==> src/rtl/lockpick_pkg.sv <==
// lockpick_pkg: shared types and constants for the lockpick host driver.
//   state_t          - host FSM states
//   RES_*            - classified result codes returned on rsp_result
//   STAT_*           - game_status encodings
//   WORD_*           - 32-bit result patterns the game repeats eight times
//   KEY_BYTES/MSG_BYTES - key and result stream lengths in bytes
package lockpick_pkg;

  localparam int KEY_BYTES = 32;
  localparam int MSG_BYTES = 32;
  localparam int MSG_WORDS = MSG_BYTES / 4;

  typedef enum logic [2:0] {
    ST_IDLE,
    ST_START,
    ST_SEND_A,
    ST_SEND_B,
    ST_WAIT_OUT,
    ST_RECV,
    ST_RESP
  } state_t;

  localparam logic [1:0] RES_UNKNOWN = 2'b00;
  localparam logic [1:0] RES_RETRY   = 2'b01;
  localparam logic [1:0] RES_WIN     = 2'b10;
  localparam logic [1:0] RES_LOCKED  = 2'b11;

  localparam logic [1:0] STAT_IDLE   = 2'b00;
  localparam logic [1:0] STAT_ERROR  = 2'b01;
  localparam logic [1:0] STAT_WIN    = 2'b10;
  localparam logic [1:0] STAT_LOCKED = 2'b11;

  localparam logic [31:0] WORD_WIN    = 32'hFACEFACE;
  localparam logic [31:0] WORD_LOCKED = 32'hDEADDEAD;
  localparam logic [31:0] WORD_RETRY  = 32'hBAD0BAD0;

  // Byte idx of a key, byte 0 in the least significant position.
  function automatic logic [7:0] key_byte(input logic [8*KEY_BYTES-1:0] key,
                                          input logic [4:0]             idx);
    return key[{idx, 3'b000} +: 8];
  endfunction

endpackage

==> src/rtl/lockpick_msg_classify.sv <==
// lockpick_msg_classify: combinational classifier of a captured result stream.
//   msg_i    - 256-bit captured message, byte i at [8i+7:8i]
//   result_o - RES_WIN / RES_LOCKED / RES_RETRY when all eight words match
//              the corresponding pattern, RES_UNKNOWN otherwise
module lockpick_msg_classify
  import lockpick_pkg::*;
(
  input  logic [8*MSG_BYTES-1:0] msg_i,
  output logic [1:0]             result_o
);

  logic all_win;
  logic all_locked;
  logic all_retry;

  always_comb begin
    all_win    = 1'b1;
    all_locked = 1'b1;
    all_retry  = 1'b1;
    for (int w = 0; w < MSG_WORDS; w++) begin
      all_win    &= (msg_i[32*w +: 32] == WORD_WIN);
      all_locked &= (msg_i[32*w +: 32] == WORD_LOCKED);
      all_retry  &= (msg_i[32*w +: 32] == WORD_RETRY);
    end
    if (all_win)         result_o = RES_WIN;
    else if (all_locked) result_o = RES_LOCKED;
    else if (all_retry)  result_o = RES_RETRY;
    else                 result_o = RES_UNKNOWN;
  end

endmodule

==> src/rtl/lockpick_host.sv <==
// lockpick_host: host-side driver for the lockpick game byte interface.
//   clk_i, rst_i            - clock, async active-high reset
//   cmd_*                   - attempt command (valid/ready, two 256-bit keys)
//   game_start_o            - one-cycle session start pulse
//   game_input_enable/data  - key bytes, key A then key B, byte 0 first
//   game_output_valid/data  - 32-byte result stream, game_status_i alongside
//   rsp_*                   - classified response (valid/ready)
//   session_open_o          - game waits for a retry; next attempt skips start
//
// state       | meaning
// ST_IDLE     | ready for a command
// ST_START    | game_start pulse
// ST_SEND_A   | streaming key A, BYTE_GAP idle cycles between bytes
// ST_SEND_B   | streaming key B
// ST_WAIT_OUT | waiting for first result byte, bounded by TIMEOUT_CYCLES
// ST_RECV     | capturing result bytes 1..31
// ST_RESP     | response held until rsp_ready
module lockpick_host
  import lockpick_pkg::*;
#(
  parameter int BYTE_GAP       = 0,
  parameter int TIMEOUT_CYCLES = 16
) (
  input  logic                   clk_i,
  input  logic                   rst_i,
  input  logic                   cmd_valid_i,
  output logic                   cmd_ready_o,
  input  logic [8*KEY_BYTES-1:0] cmd_key_a_i,
  input  logic [8*KEY_BYTES-1:0] cmd_key_b_i,
  output logic                   game_start_o,
  output logic                   game_input_enable_o,
  output logic [7:0]             game_input_data_o,
  input  logic                   game_output_valid_i,
  input  logic [7:0]             game_output_data_i,
  input  logic [1:0]             game_status_i,
  output logic                   rsp_valid_o,
  input  logic                   rsp_ready_i,
  output logic [1:0]             rsp_result_o,
  output logic [1:0]             rsp_status_o,
  output logic                   rsp_error_o,
  output logic [8*MSG_BYTES-1:0] rsp_msg_o,
  output logic                   session_open_o
);

  localparam int TW = $clog2(TIMEOUT_CYCLES + 1);

  state_t                 state_q, state_d;
  logic [4:0]             cnt_q, cnt_d;
  logic [3:0]             gap_q, gap_d;
  logic [TW-1:0]          tmo_q, tmo_d;
  logic [8*KEY_BYTES-1:0] key_a_q, key_a_d;
  logic [8*KEY_BYTES-1:0] key_b_q, key_b_d;
  logic [8*MSG_BYTES-1:0] msg_q, msg_d;
  logic                   cmd_ready_q, cmd_ready_d;
  logic                   start_q, start_d;
  logic                   en_q, en_d;
  logic [7:0]             data_q, data_d;
  logic                   rsp_valid_q, rsp_valid_d;
  logic [1:0]             result_q, result_d;
  logic [1:0]             status_q, status_d;
  logic                   error_q, error_d;
  logic                   session_q, session_d;
  logic                   abort;
  logic [1:0]             cls;

  lockpick_msg_classify u_classify (
    .msg_i    (msg_d),
    .result_o (cls)
  );

  always_ff @(posedge clk_i or posedge rst_i) begin
    if (rst_i) begin
      state_q     <= ST_IDLE;
      cnt_q       <= '0;
      gap_q       <= '0;
      tmo_q       <= '0;
      key_a_q     <= '0;
      key_b_q     <= '0;
      msg_q       <= '0;
      cmd_ready_q <= 1'b0;
      start_q     <= 1'b0;
      en_q        <= 1'b0;
      data_q      <= '0;
      rsp_valid_q <= 1'b0;
      result_q    <= RES_UNKNOWN;
      status_q    <= '0;
      error_q     <= 1'b0;
      session_q   <= 1'b0;
    end else begin
      state_q     <= state_d;
      cnt_q       <= cnt_d;
      gap_q       <= gap_d;
      tmo_q       <= tmo_d;
      key_a_q     <= key_a_d;
      key_b_q     <= key_b_d;
      msg_q       <= msg_d;
      cmd_ready_q <= cmd_ready_d;
      start_q     <= start_d;
      en_q        <= en_d;
      data_q      <= data_d;
      rsp_valid_q <= rsp_valid_d;
      result_q    <= result_d;
      status_q    <= status_d;
      error_q     <= error_d;
      session_q   <= session_d;
    end
  end

  // Next state. gap_q counts remaining idle cycles after a sent byte; a
  // SEND cycle with gap_q==0 is the cycle the byte is on the bus.
  always_comb begin
    state_d = state_q;
    cnt_d   = cnt_q;
    gap_d   = gap_q;
    tmo_d   = tmo_q;
    key_a_d = key_a_q;
    key_b_d = key_b_q;
    msg_d   = msg_q;
    abort   = 1'b0;
    unique case (state_q)
      ST_IDLE: begin
        if (cmd_valid_i && cmd_ready_q) begin
          key_a_d = cmd_key_a_i;
          key_b_d = cmd_key_b_i;
          msg_d   = '0;
          cnt_d   = '0;
          gap_d   = '0;
          tmo_d   = '0;
          state_d = session_q ? ST_SEND_A : ST_START;
        end
      end
      ST_START: state_d = ST_SEND_A;
      ST_SEND_A, ST_SEND_B: begin
        if (gap_q != '0) begin
          gap_d = gap_q - 1'b1;
        end else begin
          gap_d = 4'(BYTE_GAP);
          cnt_d = cnt_q + 1'b1;
          if (cnt_q == 5'(KEY_BYTES - 1)) begin
            if (state_q == ST_SEND_A) begin
              state_d = ST_SEND_B;
            end else begin
              state_d = ST_WAIT_OUT;
              gap_d   = '0;
              tmo_d   = '0;
            end
          end
        end
      end
      ST_WAIT_OUT: begin
        if (game_output_valid_i) begin
          msg_d[7:0] = game_output_data_i;
          cnt_d      = 5'd1;
          tmo_d      = '0;
          state_d    = ST_RECV;
        end else begin
          tmo_d = tmo_q + 1'b1;
          if (tmo_d == TW'(TIMEOUT_CYCLES)) begin
            abort   = 1'b1;
            state_d = ST_RESP;
          end
        end
      end
      ST_RECV: begin
        if (game_output_valid_i) begin
          msg_d[{cnt_q, 3'b000} +: 8] = game_output_data_i;
          cnt_d = cnt_q + 1'b1;
          tmo_d = '0;
          if (cnt_q == 5'(MSG_BYTES - 1)) state_d = ST_RESP;
        end else begin
          tmo_d = tmo_q + 1'b1;
          if (tmo_d == TW'(TIMEOUT_CYCLES)) begin
            abort   = 1'b1;
            state_d = ST_RESP;
          end
        end
      end
      ST_RESP: begin
        if (rsp_valid_q && rsp_ready_i) state_d = ST_IDLE;
      end
      default: state_d = ST_IDLE;
    endcase
  end

  // Registered outputs are computed from the next state so they line up
  // with the state they belong to.
  always_comb begin
    cmd_ready_d = (state_d == ST_IDLE);
    start_d     = (state_d == ST_START);
    en_d        = ((state_d == ST_SEND_A) || (state_d == ST_SEND_B)) && (gap_d == '0);
    data_d      = '0;
    if (en_d) begin
      data_d = (state_d == ST_SEND_A) ? key_byte(key_a_d, cnt_d) : key_byte(key_b_d, cnt_d);
    end
    rsp_valid_d = (state_d == ST_RESP);
    result_d    = result_q;
    status_d    = status_q;
    error_d     = error_q;
    session_d   = session_q;
    if ((state_d == ST_RESP) && (state_q != ST_RESP)) begin
      if (abort) begin
        result_d = RES_UNKNOWN;
        status_d = '0;
        error_d  = 1'b1;
      end else begin
        result_d = cls;
        status_d = game_status_i;
        error_d  = (cls == RES_UNKNOWN);
      end
      session_d = !abort && (cls == RES_RETRY);
    end
  end

  assign cmd_ready_o         = cmd_ready_q;
  assign game_start_o        = start_q;
  assign game_input_enable_o = en_q;
  assign game_input_data_o   = data_q;
  assign rsp_valid_o         = rsp_valid_q;
  assign rsp_result_o        = result_q;
  assign rsp_status_o        = status_q;
  assign rsp_error_o         = error_q;
  assign rsp_msg_o           = msg_q;
  assign session_open_o      = session_q;

endmodule

==> config.mk <==
export PLATFORM = asap7
export DESIGN_NAME = lockpick_host
export DESIGN_NICKNAME = d
export VERILOG_FILES = /design/src/rtl/lockpick_pkg.sv /design/src/rtl/lockpick_msg_classify.sv /design/src/rtl/lockpick_host.sv
export SDC_FILE = /design/constraint.sdc
export NUM_CORES = 2
export LEC_CHECK = 0
export BUFFER_PORTS_ARGS = -buffer_cell BUFx3_ASAP7_75t_R
export CAP_MARGIN = 20
export CORE_UTILIZATION = 59
export CORNER = TC
export CTS_BUF_LIST = BUFx8_ASAP7_75t_R
export CTS_CLUSTER_DIAMETER = 25
export DETAILED_ROUTE_END_ITERATION = 8
export PLACE_DENSITY = 0.84
export SETUP_SLACK_MARGIN = 10.0
export SLEW_MARGIN = 20
export SYNTH_ARGS = -nofsm -noshare
export SYNTH_HDL_FRONTEND = slang
export SYNTH_HIERARCHICAL = 1
export SYNTH_MINIMUM_KEEP_SIZE = 0
export SYNTH_SLANG_ARGS = --single-unit
==> constraint.sdc <==
# times in ps, capacitances in fF
create_clock -name clk_i -period 3050 [get_ports clk_i]
set_input_delay 610 -clock clk_i [delete_from_list [all_inputs] [get_ports clk_i]]
set_output_delay 610 -clock clk_i [all_outputs]
set_load 0.5 [all_outputs]
==> impl_metrics.yaml <==
outcome:
  status: "finished, final reports clean"
clocking:
  cts-resized-gates: 0
  clkLatencyLatePin_ps: 101
  post-cts-setup-buffer-count: 0
  cts_tree: "done"
  cts-root-buf: "BUFx8"
  clockBufferDepth: 3
  cts_num_sinks: 803
  holdBufCountCts: 0
  cts_buffers: 94
  clk_pin_slew_ps: 15
  h-tree-depth: 3
finish:
  final.fill_count: 5033
  n_antenna_cell: 0
  syn_to_final_growth_pct: 20.4
  multi_input_area_um2: 249
  finalInstanceArea_um2: 719
  drive_gt1_share_pct: 29.2
  layout.nets: 6047
  regArea_um2: 304
place:
  hpwlAfterDp_mm: 13.8
  place_ws_ps: 1602
  portBuffers: 800
  place_congestion: 0.671
  placed_area_um2: 689
timing:
  rsz0062_at_grt: "no"
  setup-violations-final: 0
  setup_tns_ps: 0
  worst_slack_ps: 1631
  drv_slew: 0
  max_freq_mhz: 705
  finalCritPeriodShare_pct: 46.5
  worst_slew_pin_slew_ps: 276
  hold_viol_final: 0
  maxSlewHeadroom_pct: 13.9
  finClkSkew_ps: 8.73
  fin_crit_ps: 1419
route:
  drt-total-wl_mm: 19.0
  wirelength_m2_mm: 4.88
  ant_nets: 0
  drc: 0
  wl_m3_mm: 8.94
  drtIter0Drc: 1874
  wl_m4_mm: 4.15
  drt_pass1_iterations: 5
  drt-wirelength-per-cell_um: 3.23
  vias: 49400
  drt-vias-per-instance: 8.40
logic_synthesis:
  synth_seq_cells: 803
  syn_area_um2: 597
  synth_cells: 4092
  yosysMostFrequentCell: "DFFASRHQNx1"
  synth.avg_cell_area_um2: 0.146
  synth_area_leaders: "DFFASRHQNx1 51%, AO21x1 9.1%, NOR2x1 7.3%"
  synth_ff_type: "DFFASRHQNx1"
  synth.distinct_cells: 45
  synth_top_cell_area_share_pct: 51.0
  synthTopCellsByCount: "803 x DFFASRHQNx1, 618 x AO21x1, 495 x NOR2x1"
  ys_warn_count: 33
  ys_seq_area_share_pct: 51.0
  synthArstFlopShare_pct: 100
  synth.largest_area_cell: "DFFASRHQNx1"
die:
  core-area_um2: 1000
  fp.dieH_um: 33.8
  start_util_pct: 59.5
  die_area_um2: 1140
  ios: 801
  rows: 117
  die_w_um: 33.8
pwr:
  ir_drop_uv: 531
  powerDensity_nw_per_um2: 1070
  p_leak_nw: 608
  finalPower_w: 0.000772
run:
  drv_cap: 0
worst_hold_path:
  hold_path.class: "reg -> reg"
worst_setup_path:
  worstPathRequired_ps: 3138
  crit_arrival_ps: 1507
  path_max_fanout: 99
  end_kind: "flip-flop"
  critical_path_class: "in -> reg"
  reg2reg_slack_ps: 1999
  critPathLaunchType: "primary input"
global_routing:
  grt_max_degree: 217
  grt_pass1_wl_mm: 26.8
  grt_pass1_vias: 42100
  grt_use_total_pct: 19.1
  gr-total-overflow: 0
==> cell families after synthesis <==
logic type / after synthesis / synth area share [%]
other: 1 / 0.00733
DFF: 803 / 51.0
AOI/OAI and AO/OA: 1220 / 21.4
buffers and inverters: 737 / 7.27
and+or+nand+nor: 1328 / 20.3
xor gates and xnor gates: 3 / 0.0806
==> sequential cells by signal, summed over array words and instances (netlist names) <==
name                 flops
rsp_result_o             2
rsp_msg_o              256
key_b_q                256
key_a_q                256
game_input_data_o        8
session_open_o           1
rsp_valid_o              1
rsp_status_o             2
game_input_enable_o      1
rsp_error_o              1
cnt_q                    5
gap_q                    4
game_start_o             1
state_q                  3
cmd_ready_o              1
tmo_q                    5
==> layout by cell type, fill, tap and decap left out, types with 12 or more instances in the layout <==
master       count
BUFx3          816
DFFASRHQNx1    803
TIEHIx1        803
AO21x1         618
NOR2x1         495
INVx1          447
OR2x2          232
OA211x2        219
OR3x1          136
BUFx8          127
AND3x1         102
OA21x2         101
NAND2x1         99
AND4x1          96
OAI21x1         84
AO32x1          65
OR4x1           51
AND2x2          42
AO221x1         35
OR5x1           31
AND5x1          31
OA33x2          29
AOI221x1        19
AO22x1          12
OAI22x1         12
==> stage by stage <==
stage | utilization [%] | std cells | hold slack, ps
finish | 71.7 | 5883 | 56.9
detailed placement | 68.7 | 5705 | 57.2
global route | 71.7 | 5883 | 57.7
CTS | 71.2 | 5871 | 56.9
floorplan | - | 4894 | 55.1
global placement | 68.7 | 5705 | 56.3
==> area by class of cell <==
type	count	share of cell area [%]
clock inverter	39	0.282
tie	803	4.89
inverter	427	2.62
sequential	803	42.4
multi-input combinational	2551	34.7
timing repair buffer	840	10.9
clock buffer	127	3.09
tap	293	1.19
==> routing by layer <==
layer	share of wire (%)	GRT usage, %	vias up
M7	0	0	-
M3	47	37.4	6206
M4	22	10.6	874
M2	26	41.4	26100
M6	0.20	0	0
M5	5.2	5.72	37
M1	-	-	16200
==> power breakdown <==
group	switching, W	internal [W]	total (W)
Clock	0.000114	0.000143	0.000256
Sequential	0.00000890	0.000270	0.000279
Combinational	0.000130	0.000106	0.000236
Total	0.000252	0.000519	0.000772
==> path summary, 6_finish.rpt <==
check | cells past startpoint | endpoint | start
min in group asynchronous | 2 | rsp_msg_o[255] | rst_i
worst max-delay path | 13 | game_input_data_o[5] | cmd_valid_i
worst min register to register | 1 | tmo_q[4] | tmo_q[4]
worst min-delay path | 1 | tmo_q[4] | tmo_q[4]
worst max register to register | 13 | game_input_data_o[5] | state_q[2]
max in group asynchronous | 6 | key_b_q[101] | rst_i
==> worst max-delay path, stage by stage <==
cell and delay [ps]:
BUFx3 20, AND4x2 100, BUFx3 97, BUFx3 105, BUFx3 113, BUFx6f 85, NOR2x1 30, AO21x1 32
OR2x2 25, OA211x2 36, OA33x2 42, AND4x1 23, AO221x1 32
Power figures use the tool's default switching activity.
